$ cat src/rtl/rab_pkg.sv
// Shared RAB types: the miss-queue entry layout and the drop counter width.
package rab_pkg;

    localparam int unsigned RAB_MISS_DROP_CNT_W = 16;
    localparam int unsigned RAB_AXI_ADDR_W      = 40;
    localparam int unsigned RAB_AXI_ID_W        = 8;

    typedef struct packed {
        logic [RAB_AXI_ADDR_W-1:0] addr;
        logic [RAB_AXI_ID_W-1:0]   id;
        logic                      port;
    } rab_miss_entry_t;

endpackage

$ cat src/rtl/rab_sat_cnt.sv
// Saturating up-counter with synchronous clear; an increment in the same
// cycle as a clear wins and leaves the counter at 1.
module rab_sat_cnt #(
    parameter int unsigned WIDTH = 16
) (
    input  logic             Clk_CI,
    input  logic             Rst_RBI,
    input  logic             inc_i,
    input  logic             clr_i,
    output logic [WIDTH-1:0] cnt_o
);

    localparam logic [WIDTH-1:0] CNT_MAX = '1;

    logic [WIDTH-1:0] cnt_reg;
    logic [WIDTH-1:0] cnt_next;

    always_comb begin
        cnt_next = cnt_reg;
        if (inc_i) begin
            if (clr_i) begin
                cnt_next = WIDTH'(1);
            end else if (cnt_reg != CNT_MAX) begin
                cnt_next = cnt_reg + WIDTH'(1);
            end
        end else if (clr_i) begin
            cnt_next = '0;
        end
    end

    always_ff @(posedge Clk_CI or negedge Rst_RBI) begin
        if (!Rst_RBI) begin
            cnt_reg <= '0;
        end else begin
            cnt_reg <= cnt_next;
        end
    end

    assign cnt_o = cnt_reg;

endmodule

$ cat src/rtl/rab_miss_queue.sv
// Miss log FIFO between the RAB lookup FSM and the host: first-word-fall-through
// head register, sticky overflow flag and saturating drop counter.
module rab_miss_queue
    import rab_pkg::*;
#(
    parameter int unsigned AXI_ADDR_WIDTH = 40,
    parameter int unsigned AXI_ID_WIDTH   = 8,
    parameter int unsigned DEPTH          = 16
) (
    input  logic                           Clk_CI,
    input  logic                           Rst_RBI,
    input  logic                           miss_valid_i,
    input  logic [AXI_ADDR_WIDTH-1:0]      miss_addr_i,
    input  logic [AXI_ID_WIDTH-1:0]        miss_id_i,
    input  logic                           miss_port_i,
    output logic                           entry_valid_o,
    input  logic                           entry_ready_i,
    output logic [AXI_ADDR_WIDTH-1:0]      entry_addr_o,
    output logic [AXI_ID_WIDTH-1:0]        entry_id_o,
    output logic                           entry_port_o,
    output logic [$clog2(DEPTH):0]         count_o,
    output logic                           full_o,
    output logic                           empty_o,
    output logic                           overflow_o,
    output logic [RAB_MISS_DROP_CNT_W-1:0] drop_cnt_o,
    input  logic                           clear_i,
    input  logic                           flush_i,
    output logic                           irq_o
);

    localparam int unsigned AW = $clog2(DEPTH);
    localparam int unsigned PW = AW + 1;

    logic [PW-1:0]   wr_ptr_reg, wr_ptr_next;
    logic [PW-1:0]   rd_ptr_reg, rd_ptr_next;
    logic            overflow_reg;
    rab_miss_entry_t mem_reg [DEPTH];
    rab_miss_entry_t head_reg;
    rab_miss_entry_t wr_entry;

    logic full, empty, push, pop, drop, bypass;

    // Status comes from the pointers alone, so it has no input-to-output path.
    assign empty = (wr_ptr_reg == rd_ptr_reg);
    assign full  = (wr_ptr_reg[AW] != rd_ptr_reg[AW]) &&
                   (wr_ptr_reg[AW-1:0] == rd_ptr_reg[AW-1:0]);

    assign pop  = !empty && entry_ready_i && !flush_i;
    assign push = miss_valid_i && !flush_i && (!full || pop);
    assign drop = miss_valid_i && !flush_i && full && !pop;

    assign wr_ptr_next = flush_i ? '0 : wr_ptr_reg + PW'(push);
    assign rd_ptr_next = flush_i ? '0 : rd_ptr_reg + PW'(pop);

    // The pushed entry lands in the slot that becomes the head only when the
    // queue is (or is about to be) empty; forward it so it is visible next cycle.
    assign bypass = push && (wr_ptr_reg[AW-1:0] == rd_ptr_next[AW-1:0]);

    always_comb begin
        wr_entry      = '0;
        wr_entry.addr = RAB_AXI_ADDR_W'(miss_addr_i);
        wr_entry.id   = RAB_AXI_ID_W'(miss_id_i);
        wr_entry.port = miss_port_i;
    end

    always_ff @(posedge Clk_CI or negedge Rst_RBI) begin
        if (!Rst_RBI) begin
            wr_ptr_reg   <= '0;
            rd_ptr_reg   <= '0;
            overflow_reg <= 1'b0;
        end else begin
            wr_ptr_reg <= wr_ptr_next;
            rd_ptr_reg <= rd_ptr_next;
            if (drop) begin
                overflow_reg <= 1'b1;
            end else if (clear_i) begin
                overflow_reg <= 1'b0;
            end
        end
    end

    always_ff @(posedge Clk_CI) begin
        if (push) begin
            mem_reg[wr_ptr_reg[AW-1:0]] <= wr_entry;
        end
    end

    // Registered read at the next head address; rereading an untouched slot
    // keeps the head stable while the host stalls.
    always_ff @(posedge Clk_CI) begin
        if (bypass) begin
            head_reg <= wr_entry;
        end else begin
            head_reg <= mem_reg[rd_ptr_next[AW-1:0]];
        end
    end

    rab_sat_cnt #(
        .WIDTH (RAB_MISS_DROP_CNT_W)
    ) i_drop_cnt (
        .Clk_CI  (Clk_CI),
        .Rst_RBI (Rst_RBI),
        .inc_i   (drop),
        .clr_i   (clear_i),
        .cnt_o   (drop_cnt_o)
    );

    assign entry_valid_o = !empty;
    assign entry_addr_o  = AXI_ADDR_WIDTH'(head_reg.addr);
    assign entry_id_o    = AXI_ID_WIDTH'(head_reg.id);
    assign entry_port_o  = head_reg.port;
    assign count_o       = wr_ptr_reg - rd_ptr_reg;
    assign full_o        = full;
    assign empty_o       = empty;
    assign overflow_o    = overflow_reg;
    assign irq_o         = !empty || overflow_reg;

endmodule

$ cat config.mk
export PLATFORM = asap7
export DESIGN_NAME = rab_miss_queue
export DESIGN_NICKNAME = d
export VERILOG_FILES = /design/src/rtl/rab_pkg.sv /design/src/rtl/rab_sat_cnt.sv /design/src/rtl/rab_miss_queue.sv
export SDC_FILE = /design/constraint.sdc
export NUM_CORES = 1
export LEC_CHECK = 0
export BUFFER_PORTS_ARGS = -buffer_cell BUFx2_ASAP7_75t_R
export CAP_MARGIN = 25
export CORE_UTILIZATION = 55
export CORNER = BC
export DETAILED_ROUTE_END_ITERATION = 8
export PLACE_DENSITY = 0.7
export SLEW_MARGIN = 20
export SYNTH_ARGS = -nofsm -noshare
export SYNTH_HDL_FRONTEND = slang
export SYNTH_SLANG_ARGS = --single-unit
export TNS_END_PERCENT = 20
$ cat constraint.sdc
# times in ps, capacitances in fF
create_clock -name Clk_CI -period 440 [get_ports Clk_CI]
set_input_delay 66 -clock Clk_CI [delete_from_list [all_inputs] [get_ports Clk_CI]]
set_output_delay 66 -clock Clk_CI [all_outputs]
set_load 1 [all_outputs]
======== After elaboration in Yosys (flattened, before gate mapping) ========
Memories as Yosys holds them, arrays and structs flattened. A register that Yosys moved wholly into a read port is not among the register bits.
Cells that the tools add are included.
word-level totals
  bits of input ports ..................... 55
  register bits after elaboration ......... 27
  RAM bits ................................ 784
  memories kept ........................... 1
cells by class
  $add $sub $neg .......................... 4
  reductions and logical operators ........ 16
  multiplexer cells ....................... 10
  equal/unequal tests ..................... 4
memories
  name     words  width  read ports  clocked after Yosys merged registers in  write ports  RTL line              text
  mem_reg  16     49     1           1                                        1            rab_miss_queue.sv:37  rab_miss_entry_t mem_reg [DEPTH];
operators by type and width
  kind                                                              number
  16-bit 2-to-1 mux                                                 4
  16-bit by 1-bit adder with 16-bit output (second input constant)  1
  16-bit inequality test (second input constant)                    1
  5-bit by 1-bit adder with 5-bit output                            2
  5-bit 2-to-1 mux                                                  2
  1-bit logical AND                                                 7
  5-bit equality test                                               1
  5-bit subtractor                                                  1
  4-bit equality test                                               1
  1-bit logical NOT                                                 4
  1-bit 2-to-1 mux                                                  4
  2-bit nonzero test                                                2
  1-bit logical OR                                                  2
  2-bit AND reduction                                               1
  1-bit inequality test                                             1

======== Logic depth before layout (Yosys ltp) ========
Gate-level depths: netlist (run 1).
  depth in word-level cells ............... 8
  depth in mapped cells ................... 10
  mapped depth without buffers ............ 7

======== Cells and area by module ========
From an unflattened synthesis (run 1), not the netlist that was laid out.
unflattened totals
  cells, all modules ...................... 4342
  area total of the unflattened synthesis .. 552.524 um^2
by module, submodules not included
  module          area an instance (um^2)  instances  cells an instance  seq. area each (um^2)
  rab_miss_queue  538.950                  1          4240               233.951
  rab_sat_cnt     13.574                   1          102                6.065

======== Worst setup path before layout (run 1) ========
No wires, ideal clock.
  kind .................................... reg2out
  from .................................... register with a tool-made name
  to ...................................... output entry_addr_o[36]
  arrival time ............................ 196.9 ps
  setup slack ............................. 177.1 ps
  stages on the path, launching flop included .. 9
  buffers on the path ..................... 3
  data required time ...................... 374.0 ps
  path through ............................ DFFHQNx1 BUFx2 INVx1 BUFx2 BUFx2 OA211x2 OA21x2 AO21x1 AO21x1
RTL lines
  element           RTL line              text
  end: declaration  rab_miss_queue.sv:18  output logic [AXI_ADDR_WIDTH-1:0] entry_addr_o,

==> flow_metrics.tcl, run 1 <==
set metrics [dict create \
    status "finished with violations" \
    violations "negative setup slack" \
    clockBufferDepth 3 \
    crit_path_max_incr_delay_ps 77 \
    holdCritPathClass "in2async" \
    clk_latency_ps 78 \
    grt_pass1_vias 32280 \
    cts_sinks 815 \
    skew_ps 9.196 \
    drt_iter0_drc 1127 \
    p_int_mw 4.982 \
    rows 117 \
    dpl_cell_area_sq_um 554.4 \
    cts-buffers-inserted 43 \
    max_cap_violations 0 \
    drtPass1Iterations 4 \
    antenna_cells 0 \
    drt-vias-per-instance 7.913 \
    grt_pass1_wl_mm 17.69 \
    synth.distinct_cells 37 \
    p_leak_nw 389.1 \
    hpwl_mm 6.945 \
    p_clk_frac 0.319 \
    grt_usage 0.1184 \
    relSlewSlack 0.2209 \
    ir_worst_vdd_v 0.006361 \
    clk_pin_slew_ps 16 \
    route.m4.wl_mm 1.033 \
    die_h_um 33.86 \
    yosysWarnings 1 \
    path_delay_family "compound AO/OA/AOI/OAI gates" \
    num_io_pins 130 \
    design.core.area_sq_um 1005 \
    die-area_sq_um 1147 \
    worstPathRequired_ps 374 \
    ys.flop_type "DFFHQNx1" \
    synth_area_per_cell_sq_um 0.1257 \
    overflow 0 \
    top_layer_used "M5" \
    synth-seq-cells 815 \
    layoutNonFillerInstCount 4671 \
    setup_ws_ps -7.202 \
    dp_cells 4589 \
    min_period_over_period 1.016 \
    slowest_stage "OA211x2" \
    synthCells 4441 \
    avgRoutedWirePerCell_um 2.493 \
    synth_area_sq_um 558.3 \
    start_util 0.5557 \
    final_nets 4401 \
    ys_async_sr_fraction 0.03313 \
    route.detailed.drc 0 \
    critPathArrivalTime_ps 381 \
    most-common-layout-cells "811 x AO21x1, 784 x DFFHQNx1, 641 x NOR2x1" \
    rsz0062_at_grt "no" \
    critPathBufInv 2 \
    drive_above_1_share 0.2296 \
    synth_top_area_cell "DFFHQNx1" \
    min_period_ps 447.2 \
    postRouteWirelength_mm 11.64 \
    power_mw 6.674 \
    yosysTopAreaCellShare 0.4115 \
    worst_pin_slew_ps 249.3 \
    postLayoutCellArea_sq_um 573.3 \
    cts_setup_buffers 0 \
    cp-end-kind "primary output" \
    layout_commonest_cell "AO21x1" \
    place.gp.congestion 0.5510 \
    p_switching_mw 1.692 \
    start_kind "register" \
    cts_root_buf "BUFx8" \
    power_density_nw_per_um2 11640 \
    seqPwrFrac 0.503 \
    n_fill_cell 5345 \
    cp_max_fo 124 \
    largest_register_ffs 784 \
    yosys-top-cells-area "DFFHQNx1 41%, AO21x1 13%, NOR2x1 10%" \
    wl_m3_mm 5.498 \
    cp_cell_sequence "BUFx6f, OA211x2, OR3x1, AND3x1, AO21x1, BUFx2" \
    grt_max_degree 125 \
    ant_nets 0 \
    ys_seq_area_frac 0.4299 \
    slew_violations 0 \
    tns_ps -24.50 \
    switching_share 0.2535 \
    fin_hold_ws_ps 12.54 \
    area.growth.synth_to_final_pct 2.674 \
    cts.htree.levels 2 \
    setup_viol 5 \
    clock.fmax_mhz 2236 \
    hold_viol_final 0 \
    drt-m2-wl_mm 4.904 \
    power_frac_comb 0.177 \
    vias 36960 \
    die_x_um 33.86 \
    port_buffers 129 \
    cts_tree "done" \
    crit_type "reg2out" \
]
## synth_stat cells (14+ instances only)
master       count
OA21x2         104
BUFx4f          29
NAND2x1        403
AND2x2          62
DFFASRHQNx1     27
BUFx2          301
INVx1          379
AND3x1         114
DFFHQNx1       788
OA211x2        362
AO21x1         811
OR3x1          108
AO21x2          77
BUFx6f          22
BUFx3           38
BUFx12f         14
OR2x2           52
OAI21x1         55
NOR2x1         641
## per-stage QoR
| step | utilization | setup WS (ps) |
|---|---|---|
| 3_5_place_dp | 0.5518 | 100.3 |
| 3_3_place_gp | 0.5518 | 102.2 |
| 4_1_cts | 0.5706 | 21.46 |
| 5_1_grt | 0.5706 | 0.3098 |
| 6_report | 0.5706 | -7.202 |
| 2_1_floorplan | - | 177.1 |
## worst reg2reg max path: cells and delay by family, from the launching register on
kind	cells	stage delay (ps)
buffers and inverters	1	65
and+or+nand+nor	2	80
DFF	1	65
AOI/OAI and AO/OA	2	96
xor gates and xnor gates	1	32
## per-layer routing
layer | global-route usage | vias up
M6 | 0 | 0
M7 | 0 | -
M5 | 0.01545 | 0
M3 | 0.2354 | 1821
M4 | 0.02289 | 159
M1 | - | 14400
M2 | 0.3040 | 20580
## layout make-up
| class | instances | area, sq um | share of cell area |
|---|---|---|---|
| multi-input cells | 2840 | 266.0 | 0.4641 |
| clock inverters | 5 | 0.7144 | 0.001246 |
| clock buffers | 74 | 17.96 | 0.03133 |
| inverters | 381 | 16.81 | 0.02932 |
| flip-flops and latches | 815 | 240.1 | 0.4188 |
| tie cells | 27 | 1.181 | 0.002060 |
| well taps | 293 | 8.544 | 0.01490 |
| repair buffers | 236 | 21.93 | 0.03825 |
## power by group through the flow
stage	logic [mW]	clock network, mW	registers, mW
after floorplan	1.01	0	3.44
after global placement	1.17	0	3.46
after detailed placement	1.18	0	3.46
after global routing	1.24	2.21	3.37
final	1.18	2.13	3.36
after CTS	1.19	2.14	3.37
## logic make-up (layout without fill, tap and decap cells)
kind of cell | count (synthesis) | count (layout) | share of synthesized area
AOI/OAI and AO/OA | 1418 | 1418 | 0.2500
xor gates and xnor gates | 16 | 16 | 0.004596
adders and majority gates | 4 | 4 | 0.001201
buffers and inverters | 785 | 696 | 0.09359
DFF | 815 | 815 | 0.4299
other | 1 | 27 | 0.00007834
and+or+nand+nor | 1402 | 1402 | 0.2207
## final timing paths
path	slack, ps	start	cells past startpoint	endpoint
hold / removal	13	Rst_RBI	2	i_drop_cnt.cnt_o[3]
min in group Clk_CI	13	flush_i	3	wr_ptr_reg[2]
max in group asynchronous	403	Rst_RBI	2	rd_ptr_reg[1]
hold reg to reg	42	i_drop_cnt.cnt_o[15]	1	i_drop_cnt.cnt_o[15]
setup / recovery	-7	register	6	entry_addr_o[27]
setup reg to reg	89	rd_ptr_reg[2]	6	mem_reg[4][33]
## what timing repair did
action / CTS / global route
resized for setup: 0 / 0
hold buffers: 3 / 0
endpoints found under the hold margin: 27 / 0
setup endpoints to repair: 0 / 0
(Power assumes the default switching activity.)
==> inputs of run 2 (changes only) <==
--- a/config.mk
+++ b/config.mk
@@ -10,9 +10,12 @@
 export CORE_UTILIZATION = 55
 export CORNER = BC
 export DETAILED_ROUTE_END_ITERATION = 8
+export MAX_ROUTING_LAYER = M5
 export PLACE_DENSITY = 0.7
 export SLEW_MARGIN = 20
 export SYNTH_ARGS = -nofsm -noshare
 export SYNTH_HDL_FRONTEND = slang
+export SYNTH_HIERARCHICAL = 1
+export SYNTH_MINIMUM_KEEP_SIZE = 0
 export SYNTH_SLANG_ARGS = --single-unit
 export TNS_END_PERCENT = 20
==> run 2 against run 1 <==
  * The run ends with max-slew violations, negative setup slack unresolved
  * Non-clock buffer count is 9 lower
  * Sequential cell count stayed put
  * Wire length is 3.5% lower
  * Largest cell class unchanged
  * Clock power is 5% higher
  * Fmax is 11% lower
  * Sequential power hardly changed
  * Utilization is 0.13 points higher
  * Global-route usage is 3.2 points higher
  * Clock skew is 0.67 ps higher
  * Highest routed layer unchanged
  * Setup slack worse by 56 ps
  * Hold slack worse by 2.4 ps
  * Synthesized cell count is 2.2% lower
==> flow_metrics.tcl, run 2 <==
set metrics [dict create \
    hpwl_mm 6.798 \
    drt-vias-per-instance 7.891 \
    design.core.area_sq_um 999.6 \
    p_int_mw 5.078 \
    worstPathRequired_ps 374 \
    die_h_um 33.70 \
    yosys-top-cells-area "DFFHQNx1 42%, NAND2x1 15%, OA21x2 10%" \
    die_x_um 33.70 \
    synth_top_area_cell "DFFHQNx1" \
    slew_violations 79 \
    min_period_ps 503.6 \
    vias 36090 \
    cts-buffers-inserted 43 \
    start_kind "register" \
    seqPwrFrac 0.496 \
    avgRoutedWirePerCell_um 2.455 \
    area.growth.synth_to_final_pct 3.454 \
    cts_root_buf "BUFx8" \
    p_clk_frac 0.330 \
    clockBufferDepth 3 \
    grt_pass1_vias 31760 \
    ys.flop_type "DFFHQNx1" \
    synth_area_per_cell_sq_um 0.1273 \
    cts_sinks 815 \
    rsz0062_at_grt "no" \
    num_io_pins 130 \
    setup_ws_ps -63.61 \
    p_switching_mw 1.690 \
    switching_share 0.2497 \
    grt_usage 0.1505 \
    die-area_sq_um 1135 \
    power_density_nw_per_um2 11840 \
    ys_async_sr_fraction 0.03313 \
    cp_max_fo 172 \
    cp-end-kind "primary output" \
    yosysTopAreaCellShare 0.4159 \
    route.detailed.drc 0 \
    drt_iter0_drc 1037 \
    cts.htree.levels 2 \
    critPathBufInv 2 \
    final_nets 4304 \
    overflow 0 \
    worst_pin_slew_ps 367.9 \
    cts_tree "done" \
    synth-seq-cells 815 \
    yosysWarnings 33 \
    synthCells 4342 \
    slowest_stage "OA211x2" \
    hold_viol_final 0 \
    path_delay_family "compound AO/OA/AOI/OAI gates" \
    route.m4.wl_um 916 \
    p_leak_nw 382.2 \
    clock.fmax_mhz 1986 \
    drtPass1Iterations 4 \
    layout_commonest_cell "NAND2x1" \
    relSlewSlack -0.1496 \
    max_cap_violations 0 \
    utilization 0.5718 \
    rows 117 \
    most-common-layout-cells "939 x NAND2x1, 784 x DFFHQNx1, 550 x OA21x2" \
    synth.distinct_cells 38 \
    skew_ps 9.867 \
    postRouteWirelength_mm 11.23 \
    drt-m2-wl_mm 4.929 \
    status "finished with violations" \
    fin_hold_ws_ps 10.12 \
    critPathArrivalTime_ps 438 \
    grt_pass1_wl_mm 17.22 \
    min_period_over_period 1.145 \
    clk_pin_slew_ps 15 \
    crit_type "reg2out" \
    holdCritPathClass "in2async" \
    cp_cell_sequence "BUFx24, OA211x2, OA33x2, AND3x1, BUFx2" \
    synth_most_common_cell "NAND2x1" \
    drive_above_1_share 0.3167 \
    start_util 0.5527 \
    violations "max-slew violations, negative setup slack" \
    clk_latency_ps 78 \
    port_buffers 129 \
    ys_seq_area_frac 0.4344 \
    place.gp.congestion 0.5984 \
    grt_max_degree 173 \
    ant_nets 0 \
    crit_path_max_incr_delay_ps 95 \
    power_frac_comb 0.175 \
    largest_register_ffs 784 \
    ir_worst_vdd_v 0.006939 \
    synth_area_sq_um 552.5 \
    antenna_cells 0 \
    wl_m3_mm 5.220 \
    synthTopCellsByCount "941 x NAND2x1, 788 x DFFHQNx1, 550 x OA21x2, 428 x INVx1, 401 x OA211x2" \
    setup_viol 11 \
]
==> run 2: cell count changes in the layout (fill, tap and decap cells not counted), moves of 49 or more <==
cell     previous run  this run
OA21x2            104       550
OR3x1             108        58
AND3x1            114        65
AO21x2             77        11
AND2x2             62         8
AO21x1            811       257
INVx1             375       426
OAI21x1            55         3
NOR2x1            641       252
NAND2x1           403       939
OR2x2              52         3
OA33x2              0        49
OR4x1               7        59
==> run 2: per-layer routing <==
layer,track usage,part of all wire,up-vias
M7,-,0,-
M6,-,0,0
M5,0.01363,0.015,0
M4,0.02192,0.082,142
M3,0.2252,0.46,1589
M2,0.3037,0.44,20230
M1,-,-,14140
==> run 2: cell type report <==
class                      instances  area [sq um]
clock buffer                      67         18.71
clock inverter                    12         1.239
fill                            5270         428.0
inverter                         430         18.88
multi-input combinational       2703         262.7
sequential                       815         240.1
tap                              293         8.544
tie                               27         1.181
timing repair buffer             227         20.30
==> run 2: repair_timing <==
| action | in CTS | in global routing |
|---|---|---|
| hold buffers | 3 | 0 |
| endpoints found under the setup margin | 0 | 16 |
| setup buffers | 0 | 2 |
| resized for setup | 0 | 2 |
| hold endpoints to repair | 28 | 0 |
==> run 2: kinds of logic after synthesis <==
logic type	after synthesis	share of synthesized area
compound gates	1279	0.2442
fa+ha+maj	4	0.001214
simple gates	1405	0.2251
other cells	2	0.0001583
xor+xnor	15	0.004407
flops	815	0.4344
buf+inv	822	0.09056
==> run 2: power groups by stage <==
stage	Sequential [mW]	Combinational (mW)	Clock (mW)
3_5_place_dp	3.45	1.17	0
3_3_place_gp	3.45	1.17	0
2_1_floorplan	3.43	1.02	0
4_1_cts	3.36	1.18	2.25
6_report	3.36	1.18	2.23
5_1_grt	3.37	1.24	2.32
==> run 2: final timing paths <==
kind	slack [ps]	to	startpoint	depth (start not counted)
setup reg to reg	87	mem_reg[14][34]	wr_ptr_reg[2]	6
min in group Clk_CI	15	i_drop_cnt/cnt_o[12]	clear_i	3
setup / recovery	-64	entry_addr_o[19]	register	5
hold / removal	10	rd_ptr_reg[3]	Rst_RBI	2
max in group asynchronous	402	i_drop_cnt/cnt_o[0]	Rst_RBI	2
hold reg to reg	45	mem_reg[13][18]	mem_reg[13][18]	2
==> run 2: per-stage QoR <==
stage                     setup slack (ps)  instance area, sq um  setup TNS [ps]  cells  power, mW
after floorplan                      143.6                 553.6               0   4367      4.449
after global placement               84.91                 551.2               0   4490      4.618
after detailed placement             80.67                 551.2               0   4490      4.622
after CTS                            7.803                 571.4               0   4572      6.788
after global routing                 2.783                 571.6               0   4574      6.926
final                               -63.61                 571.6          -544.6   4574      6.768
==> run 2: worst reg2reg max path, stage by stage, from the launching register on <==
cell         delay, ps
DFFASRHQNx1         75
XOR2x2              32
OR5x2               48
INVx3               20
AO21x2              39
BUFx6f              25
OA21x2             100
==> inputs of run 3 (changes only) <==
--- a/config.mk
+++ b/config.mk
@@ -12,6 +12,9 @@
 export DETAILED_ROUTE_END_ITERATION = 8
 export MAX_ROUTING_LAYER = M5
 export PLACE_DENSITY = 0.7
+export SETUP_SLACK_MARGIN = 20.0
+export SKIP_CTS_REPAIR_TIMING = 1
+export SKIP_LAST_GASP = 1
 export SLEW_MARGIN = 20
 export SYNTH_ARGS = -nofsm -noshare
 export SYNTH_HDL_FRONTEND = slang
==> run 3 against run 2 <==
  * The flow now finishes without violations
  * First-iteration DRC count decreased by 0.77%
  * Non-clock buffer count increased by 2
  * Setup slack improved by 78 ps
  * Register-to-register slack about the same
  * Final cell count about the same
  * Critical path type unchanged
  * Hold slack got worse by 2.3 ps
  * Sequential power about the same
  * Sequential share of layout area about the same
==> flow_metrics.tcl, run 3 (synthesis results as in run 2) <==
set metrics [dict create \
    place.gp.congestion 0.5984 \
    power_density_nw_per_um2 11830 \
    cp.depth 6 \
    postRouteWirelength_mm 11.28 \
    p_int_mw 5.078 \
    p_switching_mw 1.691 \
    critPathBufInv 3 \
    clock.fmax_mhz 2348 \
    grt_usage 0.1505 \
    clk_pin_slew_ps 15 \
    hold_viol_final 0 \
    utilization 0.5724 \
    grt_pass1_vias 31750 \
    max_cap_violations 0 \
    r2r_end "mem_reg[14][34]" \
    die_x_um 33.70 \
    num_io_pins 130 \
    setup_viol 0 \
    critPathArrivalTime_ps 360 \
    slew_violations 0 \
    power_frac_comb 0.175 \
    crit_path_max_incr_delay_ps 58 \
    rr_startpoint "wr_ptr_reg[2]" \
    reg2reg_slack_ps 87 \
    dp_cells 4490 \
    worst_pin_slew_ps 205.2 \
    tns_ps 0 \
    port_buffers 129 \
    cp_cell_sequence "BUFx3, BUFx6f, OA211x2, OR4x1, AND3x1, BUFx2" \
    die-area_sq_um 1135 \
    overflow 0 \
    cts_tree "done" \
    relSlewSlack 0.3586 \
    dpl_cell_area_sq_um 551.2 \
    power_mw 6.769 \
    area.growth.synth_to_final_pct 3.568 \
    drt-vias-per-instance 7.904 \
    path_delay_family "buffers and inverters" \
    p_leak_nw 383.6 \
    cp_max_fo 83 \
    status "finished, final reports clean" \
    drive_above_1_share 0.3171 \
    cts-buffers-inserted 43 \
    r2r_cells 6 \
    use_m3 0.2252 \
    design.core.area_sq_um 999.6 \
    drt_iter0_drc 1029 \
    start_util 0.5527 \
    grt_max_degree 173 \
    start_kind "register" \
    cp-end-kind "primary output" \
    layout_commonest_cell "NAND2x1" \
    most-common-layout-cells "939 x NAND2x1, 784 x DFFHQNx1, 550 x OA21x2" \
    largest_register_ffs 784 \
    min_period_ps 425.8 \
    use_m4 0.02185 \
    crit_type "reg2out" \
    cts_sinks 815 \
    postLayoutCellArea_sq_um 572.2 \
    clk_latency_ps 78 \
    skew_ps 9.634 \
    ir_worst_vdd_v 0.006918 \
    rows 117 \
    p_clk_frac 0.329 \
    use_m2 0.3038 \
    worstPathRequired_ps 374 \
    layoutNonFillerInstCount 4576 \
    die_h_um 33.70 \
    final_nets 4306 \
    cts_root_buf "BUFx8" \
    hpwl_mm 6.798 \
    drtPass1Iterations 4 \
    holdCritPathClass "in2reg" \
    avgRoutedWirePerCell_um 2.464 \
    ant_nets 0 \
    slowest_stage "DFFHQNx3" \
    rsz0062_at_grt "yes" \
    grt.busiest_layer "M2" \
    route.detailed.drc 0 \
    min_period_over_period 0.9678 \
    endpoint "entry_addr_o[24]" \
    cts.htree.levels 2 \
    grt_pass1_wl_mm 17.22 \
    vias 36170 \
    switching_share 0.2498 \
    clockBufferDepth 3 \
    seqPwrFrac 0.496 \
    antenna_cells 0 \
]
run 3: worst register-to-register path: cells and delay by family, from the launching register on:
family / cells / stage delay, ps
compound gates: 2 / 138
xor+xnor: 1 / 32
buf+inv: 2 / 45
flops: 1 / 75
simple gates: 1 / 48
run 3: worst min path at each step:
stage | from | to | depth (start not counted)
5_1_grt | flush_i | rd_ptr_reg[4] | 2
3_3_place_gp | mem_reg[13][2] | mem_reg[13][2] | 2
4_1_cts | Rst_RBI | wr_ptr_reg[4] | 1
6_report | flush_i | rd_ptr_reg[4] | 2
3_5_place_dp | mem_reg[7][38] | mem_reg[7][38] | 2
2_1_floorplan | mem_reg[13][1] | mem_reg[13][1] | 2
run 3: power groups by stage:
stage | clock network, mW | registers [mW] | logic, mW
global placement | 0 | 3.45 | 1.17
finish | 2.23 | 3.36 | 1.18
detailed placement | 0 | 3.45 | 1.17
global route | 2.32 | 3.37 | 1.24
floorplan | 0 | 3.43 | 1.02
CTS | 2.25 | 3.36 | 1.18
run 3: metal layers:
metal | up-vias | wire (um)
M1 | 14140 | -
M2 | 20240 | 4941
M3 | 1641 | 5245
M4 | 152 | 925
M5 | 0 | 163
M6 | 0 | 0
M7 | - | 0
run 3: cell type report:
class,count,area (sq um)
inverter,430,18.91
clock buffer,67,18.71
tap,293,8.544
tie,27,1.181
clock inverter,12,1.239
timing repair buffer,229,20.86
fill,5264,427.4
sequential,815,240.1
multi-input combinational,2703,262.7
run 3: through the flow:
stage               hold WS [ps]  setup slack, ps
finish                     7.810            14.16
floorplan                  43.65            143.6
global placement           44.73            84.91
detailed placement         44.70            80.67
global route               1.957            16.52
CTS                       -7.289            7.803
